File: src/rtl/dm_port_arbiter.sv
// Two-master arbiter for the single-port data memory: arbitrate, drive one access, ack.
// Byte addresses and data pass through at full width; dm handles word addressing.
module dm_port_arbiter #(
    parameter int unsigned AW          = 32,
    parameter int unsigned DW          = 32,
    parameter bit          M0_PRIORITY = 1'b0
) (
    input  logic          clk,
    input  logic          reset,
    input  logic          m0_req,
    input  logic          m0_we,
    input  logic [AW-1:0] m0_addr,
    input  logic [DW-1:0] m0_wdata,
    output logic          m0_ack,
    output logic [DW-1:0] m0_rdata,
    input  logic          m1_req,
    input  logic          m1_we,
    input  logic [AW-1:0] m1_addr,
    input  logic [DW-1:0] m1_wdata,
    output logic          m1_ack,
    output logic [DW-1:0] m1_rdata,
    output logic [AW-1:0] dm_addr,
    output logic [DW-1:0] dm_data_in,
    output logic          dm_MemWrite,
    output logic          dm_MemRead,
    input  logic [DW-1:0] dm_data_out,
    output logic          busy
);

    typedef enum logic [1:0] {IDLE, ACCESS, RESP} state_t;

    state_t        state_q, state_d;
    logic          owner_q, owner_d;            // 0 = m0, 1 = m1
    logic          last_grant_q, last_grant_d;
    logic          we_q, we_d;
    logic [AW-1:0] addr_q, addr_d;
    logic [DW-1:0] wdata_q, wdata_d;
    logic [DW-1:0] m0_rdata_q, m0_rdata_d;
    logic [DW-1:0] m1_rdata_q, m1_rdata_d;

    logic cand0, cand1, grant_valid, grant_sel;

    // In RESP the owner's req is still the one just served, so it is masked;
    // m0-priority mode keeps m0 ahead whenever both lines are raised.
    always_comb begin
        cand0 = m0_req;
        cand1 = m1_req;
        if ((state_q == RESP) && !(M0_PRIORITY && m0_req && m1_req)) begin
            if (owner_q) cand1 = 1'b0;
            else         cand0 = 1'b0;
        end
        grant_valid = cand0 | cand1;
        if (cand0 && cand1) grant_sel = M0_PRIORITY ? 1'b0 : ~last_grant_q;
        else                grant_sel = cand1;
    end

    always_comb begin
        state_d      = state_q;
        owner_d      = owner_q;
        last_grant_d = last_grant_q;
        we_d         = we_q;
        addr_d       = addr_q;
        wdata_d      = wdata_q;
        m0_rdata_d   = m0_rdata_q;
        m1_rdata_d   = m1_rdata_q;
        case (state_q)
            IDLE, RESP: begin
                if (grant_valid) begin
                    state_d      = ACCESS;
                    owner_d      = grant_sel;
                    last_grant_d = grant_sel;
                    we_d         = grant_sel ? m1_we    : m0_we;
                    addr_d       = grant_sel ? m1_addr  : m0_addr;
                    wdata_d      = grant_sel ? m1_wdata : m0_wdata;
                end else begin
                    state_d = IDLE;
                end
            end
            ACCESS: begin
                state_d = RESP;
                if (owner_q) m1_rdata_d = we_q ? '0 : dm_data_out;
                else         m0_rdata_d = we_q ? '0 : dm_data_out;
            end
            default: state_d = IDLE;
        endcase
    end

    always_ff @(posedge clk) begin
        if (!reset) begin
            state_q      <= IDLE;
            owner_q      <= 1'b0;
            last_grant_q <= 1'b1;
            we_q         <= 1'b0;
            addr_q       <= '0;
            wdata_q      <= '0;
            m0_rdata_q   <= '0;
            m1_rdata_q   <= '0;
        end else begin
            state_q      <= state_d;
            owner_q      <= owner_d;
            last_grant_q <= last_grant_d;
            we_q         <= we_d;
            addr_q       <= addr_d;
            wdata_q      <= wdata_d;
            m0_rdata_q   <= m0_rdata_d;
            m1_rdata_q   <= m1_rdata_d;
        end
    end

    // Acks and the write strobe are gated by reset so an abandoned access never completes.
    always_comb begin
        m0_ack      = reset && (state_q == RESP) && !owner_q;
        m1_ack      = reset && (state_q == RESP) && owner_q;
        m0_rdata    = m0_rdata_q;
        m1_rdata    = m1_rdata_q;
        dm_addr     = (state_q == ACCESS) ? addr_q  : '0;
        dm_data_in  = (state_q == ACCESS) ? wdata_q : '0;
        dm_MemWrite = (state_q == ACCESS) && we_q && reset;
        dm_MemRead  = (state_q == ACCESS) && !we_q;
        busy        = (state_q != IDLE);
    end

endmodule

File: config.mk
export PLATFORM = ihp-sg13g2
export DESIGN_NAME = dm_port_arbiter
export DESIGN_NICKNAME = d
export VERILOG_FILES = /design/src/rtl/dm_port_arbiter.sv
export SDC_FILE = /design/constraint.sdc
export NUM_CORES = 1
export LEC_CHECK = 0
export BUFFER_PORTS_ARGS = -buffer_cell sg13g2_buf_2
export CAP_MARGIN = 20
export CELL_PAD_IN_SITES_DETAIL_PLACEMENT = 1
export CELL_PAD_IN_SITES_GLOBAL_PLACEMENT = 2
export CORE_MARGIN = 35
export CORE_UTILIZATION = 35
export DETAILED_ROUTE_END_ITERATION = 12
export GPL_ROUTABILITY_DRIVEN = 0
export GPL_TIMING_DRIVEN = 0
export PLACE_DENSITY_LB_ADDON = 0.1
export SETUP_SLACK_MARGIN = 0.05
export SLEW_MARGIN = 25
export SYNTH_ARGS = -nofsm -noshare
export SYNTH_HDL_FRONTEND = slang
export SYNTH_SLANG_ARGS = --single-unit
File: constraint.sdc
create_clock -name clk -period 2.3 [get_ports clk]
set_input_delay 0.46 -clock clk [delete_from_list [all_inputs] [get_ports clk]]
set_output_delay 0.46 -clock clk [all_outputs]
set_load 0.01 [all_outputs]
==> results of run 1 <==
## per-stage QoR
stage	hold slack, ps	instances
after global placement	285	1276
after floorplan	281	980
final	259	1425
after CTS	237	1425
after detailed placement	292	1371
after global routing	238	1425
## layout make-up
cell class	instances	area, um^2	share of cell area [%]
plain buffers	102	1120	5.66
repair buffers	391	3410	17.2
multi-input cells	543	5880	29.7
flip-flops and latches	133	6520	32.9
clock inverters	5	27.2	0.137
inverters	69	379	1.92
clock buffers	49	1500	7.60
tie cells	133	965	4.88
## worst reg2reg max path: stages (launching register included)
cell and delay, ps:
dfrbpq_1 210, buf_8 100, buf_1 170, inv_1 110, mux2_1 110, buf_2 100
buf_8 80, buf_1 270, buf_8 160, buf_1 180, a221oi_1 130, a221oi_1 170
## cell families (layout without fill, tap and decap cells)
| kind of cell | after synthesis | after routing | share of synthesized area [%] |
|---|---|---|---|
| AOI/OAI and AO/OA | 233 | 233 | 20.3 |
| buffers and inverters | 171 | 616 | 10.8 |
| DFF | 133 | 133 | 46.9 |
| muxes | 33 | 33 | 4.31 |
| other | 1 | 133 | 0.0522 |
| and+or+nand+nor | 277 | 277 | 17.6 |
## power breakdown
part           internal [uW]  switching, uW
sequential              3350           53.7
combinational            458            548
clock                   2070            898
total                   5870           1500
## final timing paths
path	start	end	cells past startpoint	slack [ps]
hold / removal	reset	m0_rdata[0]$_SDFFE_PN0P_	2	260
setup / recovery	state_q[0]$_SDFF_PN0_	dm_data_in[27]	10	210
setup reg to reg	owner_q$_SDFFE_PN0P_	addr_q[24]$_SDFFE_PN0P_	11	360
hold reg to reg	m1_rdata[16]$_SDFFE_PN0P_	m1_rdata[16]$_SDFFE_PN0P_	2	290
## flip-flops by register name, summed over array words and instances, names as in the netlist
register	cells
we_q	1
addr_q	32
state_q	2
owner_q	1
m0_rdata	32
last_grant_q	1
wdata_q	32
m1_rdata	32
## placed cells by master (no fill, tap or decap)
cell / instances
a21o_2: 1
a21oi_1: 34
a221oi_1: 130
and2_1: 165
buf_1: 149
buf_16: 16
buf_2: 318
buf_4: 6
buf_8: 53
dfrbpq_1: 133
inv_1: 72
inv_2: 2
mux2_1: 33
nand2_1: 37
nand3_1: 33
nand3b_1: 2
nor2_1: 3
nor2_2: 1
nor2b_1: 33
nor2b_2: 1
o21ai_1: 68
or2_1: 2
tiehi: 133
## what timing repair did
action / in CTS / in global routing
endpoints found under the setup margin: 29 / 24
endpoints found under the hold margin: 0 / 0
pin swaps: 0 / 0
gates resized for setup: 4 / 5
## metal layers
metal | part of all wire, % | track usage (%) | vias to the layer above
Metal1 | - | - | 4120
Metal3 | 47 | 15.6 | 104
Metal4 | 1.5 | 0.221 | 2
Metal2 | 51 | 21.2 | 3735
Metal5 | 0.0096 | 0 | -
==> metrics.yaml, run 1 <==
cp.arrival_ps: 1630
metal3_length_mm: 24.6
maxCapViolCount: 0
rows: 51
period_share_pct: 90.8
ir_drop_v: 0.00536
yosysTopAreaCell: "dfrbpq_1"
syn_area_um2: 13900
die_x_um: 269
synth_flop_cell: "dfrbpq_1"
stdcell_area_um2: 19800
violations: "max-fanout violations"
endpoint_kind: "primary output"
grt_use_total_pct: 9.12
post_drt_via_cell_ratio: 5.59
pre_cts_slack_ps: 161
postCtsSetupRepairBufs: 0
power_leakage_uw: 1.16
firstDrtPassIters: 4
powerDensity_nw_per_um2: 373
nets: 1588
chipHeight_um: 269
clock_skew_ps: 13.2
clock-sinks: 133
root_buffer: "buf_8"
start_util_pct: 36.2
cp_cell_sequence: "buf_8 > nor2b_1 > buf_2 > buf_4 > buf_2 > buf_4 > buf_2 > buf_4 > and2_1 > buf_2"
fillers: 2719
drv_fanout: 1
grt_max_degree: 17
worst_pin_slew_ps: 325
ctsHoldBuffers: 0
grt_pass1_vias: 8730
netlist_instances: 848
critical_path.max_fanout: 8
ant_nets: 0
fmax_mhz: 479
io_buffers: 296
overflow: 0
slew_headroom_pct: 87.0
post-route-util_pct: 51.5
h-tree-depth: 5
num_tap_cells: 0
netlist.area_leader.share_pct: 46.9
antenna_cells: 0
place_area_um2: 18200
synth-seq-cells: 133
metal4_length_um: 788
cts_buffers: 49
synth_cell_types: 22
tns_ps: 0
wl_metal2_mm: 26.5
dieArea_um2: 72500
initialDrtViolationCount: 331
setup_violations: 0
crit_type: "flop to primary output"
hold_class: "input pin to flop"
slowest_delay_ps: 180
yosysMostFrequentCell: "and2_1"
crit_family: "buffers and inverters"
maxSlewViolCount: 0
cp.required_ps: 1840
clk_latency_ps: 370
syn_to_final_growth_pct: 42.4
tritoncts: "built"
hold_viol: 0
slowest_stage: "dfrbpq_1"
critPathBufInv: 8
ios: 299
power.total_uw: 7370
drive_above_1_share_pct: 27.9
critPathLaunchType: "flop"
rsz0062_at_grt: "no"
synthTopCellsByArea: "dfrbpq_1 (47%), a221oi_1 (14%), and2_1 (11%)"
status: "complete, but fails checks"
ys_warn_count: 1
post-route-min-period_ps: 2090
core-area_um2: 38400
crit_top_cell: "buf_2"
hpwl_mm: 43.1
vias: 7961
avgSynthCellArea_um2: 16.4
yosysSeqAreaShare_pct: 46.9
clockBufferDepth: 3
clk_pin_slew_ps: 20
antenna_found_initial: 0
layout_setup_ws_ps: 212
grt_first_pass_wirelength_mm: 72.6
drc: 0
routed_wl_mm: 51.9
yosys-top-cells-count: "and2_1 (165), dfrbpq_1 (133), a221oi_1 (130)"
detail_route.wl_per_cell_um: 36.4
Note: power is estimated with default switching activity, not from simulation.
==> inputs of run 2 (changes only) <==
--- a/config.mk
+++ b/config.mk
@@ -5,7 +5,7 @@
 export SDC_FILE = /design/constraint.sdc
 export NUM_CORES = 1
 export LEC_CHECK = 0
-export BUFFER_PORTS_ARGS = -buffer_cell sg13g2_buf_2
+export BUFFER_PORTS_ARGS = -buffer_cell sg13g2_buf_4
 export CAP_MARGIN = 20
 export CELL_PAD_IN_SITES_DETAIL_PLACEMENT = 1
 export CELL_PAD_IN_SITES_GLOBAL_PLACEMENT = 2
==> metrics.yaml, run 2 (synthesis results as in run 1) <==
status: "complete, but fails checks"  # unchanged
violations: "max-fanout violations"  # unchanged
endpoint_kind: "primary output"  # unchanged
setup_violations: 0  # unchanged
critical_path.max_fanout: 8  # unchanged
power_leakage_uw: 1.11  # was 1.16 uW
tritoncts: "built"  # unchanged
start_util_pct: 36.2  # unchanged
tns_ps: 0  # unchanged
grt_first_pass_wirelength_mm: 73.9  # was 72.6 mm
hold_viol: 0  # unchanged
io_buffers: 296  # unchanged
grt_max_degree: 17  # unchanged
h-tree-depth: 5  # unchanged
stdcell_area_um2: 21400  # was 19800 um^2
clockBufferDepth: 3  # unchanged
antenna_cells: 0  # unchanged
place_area_um2: 19800  # was 18200 um^2
hold_class: "input pin to flop"  # unchanged
core-area_um2: 38400  # unchanged
maxCapViolCount: 0  # unchanged
drive_above_1_share_pct: 27.9  # unchanged
post-route-min-period_ps: 2060  # was 2090 ps
fmax_mhz: 484  # was 479 MHz
root_buffer: "buf_8"  # unchanged
grt_use_total_pct: 9.28  # was 9.12%
cp.arrival_ps: 1600  # was 1630 ps
die_x_um: 269  # unchanged
dieArea_um2: 72500  # unchanged
ant_nets: 0  # unchanged
crit_type: "flop to primary output"  # unchanged
syn_to_final_growth_pct: 54.1  # was 42.4%
antenna_found_initial: 0  # unchanged
initialDrtViolationCount: 337  # was 331
ios: 299  # unchanged
routed_wl_mm: 51.6  # was 51.9 mm
rsz0062_at_grt: "no"  # unchanged
drc: 0  # unchanged
clock-sinks: 133  # unchanged
critPathLaunchType: "flop"  # unchanged
maxSlewViolCount: 0  # unchanged
post_drt_via_cell_ratio: 5.60  # was 5.59
rr_worst_depth: 11  # unchanged
layout_commonest_cell: "buf_4"  # was buf_2
ir_drop_v: 0.00526  # was 0.00536 V
num_tap_cells: 0  # unchanged
nets: 1588  # unchanged
powerDensity_nw_per_um2: 350  # was 373 nW/um^2
wl_metal2_mm: 26.0  # was 26.5 mm
metal4_length_mm: 1.22  # was 788 um
postCtsSetupRepairBufs: 0  # unchanged
worst_pin_slew_ps: 325  # about the same
clk_pin_slew_ps: 20  # about the same
drv_fanout: 1  # unchanged
power.total_uw: 7490  # was 7370 uW
rows: 51  # unchanged
hold_depth: 2  # unchanged
vias: 7986  # was 7961
clock_skew_ps: 8.62  # was 13.2 ps
cp.required_ps: 1840  # about the same
detail_route.wl_per_cell_um: 36.2  # was 36.4 um
firstDrtPassIters: 5  # was 4
overflow: 0  # unchanged
grt_pass1_vias: 8966  # was 8730
dp_cells: 1371  # unchanged
ctsHoldBuffers: 0  # unchanged
metal3_length_mm: 24.4  # was 24.6 mm
final_cells: 1425  # unchanged
chipHeight_um: 269  # unchanged
final_cell_mix: "buf_4 (301), and2_1 (165), buf_1 (149)"  # was buf_2 (318), and2_1 (165), buf_1 (149)
slew_headroom_pct: 87.1  # was 87.0%
r2r_slack_ps: 390  # was 360 ps
period_share_pct: 89.8  # was 90.8%
cts_buffers: 49  # unchanged
holdWs_ps: 254  # was 259 ps
clk_latency_ps: 370  # about the same
hpwl_mm: 43.1  # about the same
-- run 2: power breakdown --
part           switching [uW]  internal [uW]
registers                54.5           3350
logic                     549            558
clock network             908           2070
total                    1510           5970
-- run 2: path summary, 6_finish.rpt --
path | start | to
hold / removal | reset | m0_rdata[0]$_SDFFE_PN0P_
setup reg to reg | owner_q$_SDFFE_PN0P_ | addr_q[24]$_SDFFE_PN0P_
setup / recovery | state_q[0]$_SDFF_PN0_ | dm_data_in[30]
hold reg to reg | wdata_q[9]$_SDFFE_PN0P_ | wdata_q[9]$_SDFFE_PN0P_
-- run 2: what timing repair did --
item	4_1_cts	5_1_grt
pin swaps	0	0
resized for setup	5	5
setup endpoints to repair	30	24
-- run 2: critical path, cell delays in order, from the launching register on --
cell      delay, ps
dfrbpq_1        180
buf_8            80
nor2b_1          90
buf_2            90
buf_4           130
buf_2           130
buf_8           110
buf_2           100
buf_4           120
and2_1          100
buf_4           100
-- run 2: area by class of cell --
class	count	area, um^2
fillers	2573	17000
flip-flops and latches	133	6520
multi-input cells	543	5880
repair buffers	391	5030
clock buffers	49	1500
plain buffers	102	1120
tie cells	133	965
inverters	69	379
clock inverters	5	27.2
-- run 2: metrics by stage --
step / setup slack, ps / util (%)
3_5_place_dp: 160 / 51.7
5_1_grt: 85.6 / 55.8
4_1_cts: 66.9 / 55.7
3_3_place_gp: 589 / 49.9
2_1_floorplan: 933 / -
6_report: 235 / 55.8
-- run 2: per-layer routing --
layer	vias up	global-route usage, %	share of wire [%]
Metal5	-	0	0
Metal3	103	15.9	47
Metal1	4122	-	-
Metal4	0	0.233	2.4
Metal2	3761	21.6	50
==> inputs of run 3 (changes only) <==
==> config.mk (replaced) <==
export PLATFORM = ihp-sg13g2
export DESIGN_NAME = dm_port_arbiter
export DESIGN_NICKNAME = d
export VERILOG_FILES = /design/src/rtl/dm_port_arbiter.sv
export SDC_FILE = /design/constraint.sdc
export NUM_CORES = 1
export LEC_CHECK = 0
export BUFFER_PORTS_ARGS = -buffer_cell sg13g2_buf_4
export CAP_MARGIN = 20
export CORE_MARGIN = 35
export CORE_UTILIZATION = 50
export DETAILED_ROUTE_END_ITERATION = 12
export GPL_ROUTABILITY_DRIVEN = 0
export GPL_TIMING_DRIVEN = 0
export PLACE_DENSITY = 0.8
export SETUP_SLACK_MARGIN = 0.05
export SLEW_MARGIN = 30
export SYNTH_ARGS = -nofsm -noshare
export SYNTH_HDL_FRONTEND = slang
export SYNTH_SLANG_ARGS = --single-unit
==> metrics.yaml, run 3 (synthesis results as in run 1) <==
dieArea_um2: 56000  # was 72500 um^2
ir_drop_v: 0.0108  # was 0.00526 V
layout_commonest_cell: "buf_4"  # unchanged
seq_area_um2: 6520  # unchanged
maxCapViolCount: 0  # unchanged
antenna_found_initial: 0  # unchanged
grt_use_total_pct: 11.1  # was 9.28%
io_buffers: 296  # unchanged
detail_route.wl_per_cell_um: 33.5  # was 36.2 um
power_frac_clock_pct: 39.5  # was 39.8%
status: "complete, but fails checks"  # unchanged
slew_headroom_pct: 87.8  # was 87.1%
firstDrtPassIters: 5  # unchanged
power_frac_comb_pct: 14.7  # was 14.8%
nets: 1588  # unchanged
hpwl_mm: 39.5  # was 43.1 mm
switching_share_pct: 19.7  # was 20.2%
tns_ps: 0  # unchanged
violations: "max-fanout violations"  # unchanged
setup_violations: 0  # unchanged
postCtsSetupRepairBufs: 0  # unchanged
fmax_mhz: 472  # was 484 MHz
syn_to_final_growth_pct: 54.0  # was 54.1%
routed_wl_mm: 47.7  # was 51.6 mm
period_share_pct: 92.2  # was 89.8%
clockBufferDepth: 3  # unchanged
p_seq_share_pct: 45.8  # was 45.4%
fillers: 1166  # was 2573
grt_max_degree: 17  # unchanged
clk_latency_ps: 370  # about the same
layout_setup_ws_ps: 179  # was 235 ps
h-tree-depth: 5  # unchanged
powerDensity_nw_per_um2: 347  # was 350 nW/um^2
rows: 43  # was 51
internal_power_uw: 5970  # about the same
drc: 0  # unchanged
final_cell_mix: "buf_4 (301), and2_1 (165), buf_1 (149)"  # unchanged
grt_first_pass_wirelength_mm: 67.9  # was 73.9 mm
root_buffer: "buf_8"  # unchanged
antenna_cells: 0  # unchanged
worst_r2r_endpoint: "wdata_q[23]$_SDFFE_PN0P_"  # was addr_q[24]$_SDFFE_PN0P_
hold_viol: 0  # unchanged
clock_skew_ps: 13.7  # was 8.62 ps
post-route-min-period_ps: 2120  # was 2060 ps
drv_fanout: 1  # unchanged
maxSlewViolCount: 0  # unchanged
worst_pin_slew_ps: 305  # was 325 ps
ant_nets: 0  # unchanged
die_x_um: 237  # was 269 um
critical_path.endpoint: "dm_data_in[18]"  # was dm_data_in[30]
cp.arrival_ps: 1660  # was 1600 ps
ios: 299  # unchanged
cts_buffers: 49  # unchanged
crit_type: "flop to primary output"  # unchanged
clk_pin_slew_ps: 20  # about the same
chipHeight_um: 237  # was 269 um
start_util_pct: 51.3  # was 36.2%
switchingPower_uw: 1460  # was 1510 uW
rsz0062_at_grt: "no"  # unchanged
critPathLaunch: "state_q[0]$_SDFF_PN0_"  # unchanged
multi_input_area_um2: 5880  # unchanged
rr_worst_depth: 11  # unchanged
overflow: 0  # unchanged
pre_cts_slack_ps: 248  # was 160 ps
clock-sinks: 133  # unchanged
grt_pass1_vias: 8579  # was 8966
critical_path.max_fanout: 8  # unchanged
core-area_um2: 27100  # was 38400 um^2
reg2reg_from: "owner_q$_SDFFE_PN0P_"  # unchanged
power_leakage_uw: 0.543  # was 1.11 uW
drive_above_1_share_pct: 27.9  # unchanged
tritoncts: "built"  # unchanged
initialDrtViolationCount: 500  # was 337
power.total_uw: 7430  # was 7490 uW
hold_class: "input pin to flop"  # unchanged
r2r_slack_ps: 420  # was 390 ps
vias: 8198  # was 7986
num_tap_cells: 0  # unchanged
cp.required_ps: 1840  # about the same
min_from: "reset"  # unchanged
critPathLaunchType: "flop"  # unchanged
post_drt_via_cell_ratio: 5.75  # was 5.60
endpoint_kind: "primary output"  # unchanged
## run 3: changes by cell type in the layout (fill, tap and decap cells not counted)
| cell | previous run | this run |
|---|---|---|
| buf_2 | 22 | 23 |
| buf_8 | 54 | 53 |
## run 3: timing repair
item	4_1_cts	5_1_grt
endpoints found under the setup margin	24	24
cloned	0	0
hold buffers	0	0
gates resized for setup	4	4
## run 3: worst min path at each step
stage / to / slack (ps) / cells past startpoint
final: m0_rdata[0]$_SDFFE_PN0P_ / 260 / 2
after global routing: m0_rdata[0]$_SDFFE_PN0P_ / 240 / 2
after CTS: m0_rdata[0]$_SDFFE_PN0P_ / 240 / 2
after detailed placement: m1_rdata[14]$_SDFFE_PN0P_ / 290 / 2
after global placement: m1_rdata[10]$_SDFFE_PN0P_ / 290 / 2
after floorplan: wdata_q[30]$_SDFFE_PN0P_ / 280 / 2
## run 3: cell type report
type                            instances  share of cell area [%]
Clock inverter                          5                   0.127
Timing Repair Buffer                  391                    23.4
Multi-Input combinational cell        543                    27.5
Buffer                                102                    5.23
Tie cell                              133                    4.51
Clock buffer                           49                    7.03
Sequential cell                       133                    30.4
Inverter                               69                    1.77
## run 3: stage by stage
stage	instances	area (um^2)	hold slack [ps]	util, %
3_5_place_dp	1371	19800	293	73.3
2_1_floorplan	980	14900	281	-
4_1_cts	1425	21400	240	79.0
6_report	1425	21400	257	79.0
3_3_place_gp	1276	19200	289	70.8
5_1_grt	1425	21400	244	79.0
## run 3: power by group through the flow
stage / Clock (uW) / Combinational (uW) / Sequential [uW]
after CTS: 2940 / 1080 / 3410
after global routing: 3070 / 1180 / 3420
final: 2930 / 1090 / 3410
after detailed placement: 0 / 1070 / 3430
after global placement: 0 / 994 / 3420
after floorplan: 0 / 570 / 3420
## run 3: critical path: stages, from the launching register on
cell and delay (ps):
dfrbpq_1 180, buf_8 80, nor2b_1 100, buf_2 120
buf_4 130, buf_2 110, buf_4 140, buf_2 110
buf_2 130, and2_1 110, buf_4 90
## run 3: routing by layer
layer   routed length (um)  track usage [%]
Metal2               24000             27.0
Metal3               21300             17.5
Metal4                2370            0.835
Metal5                   0                0
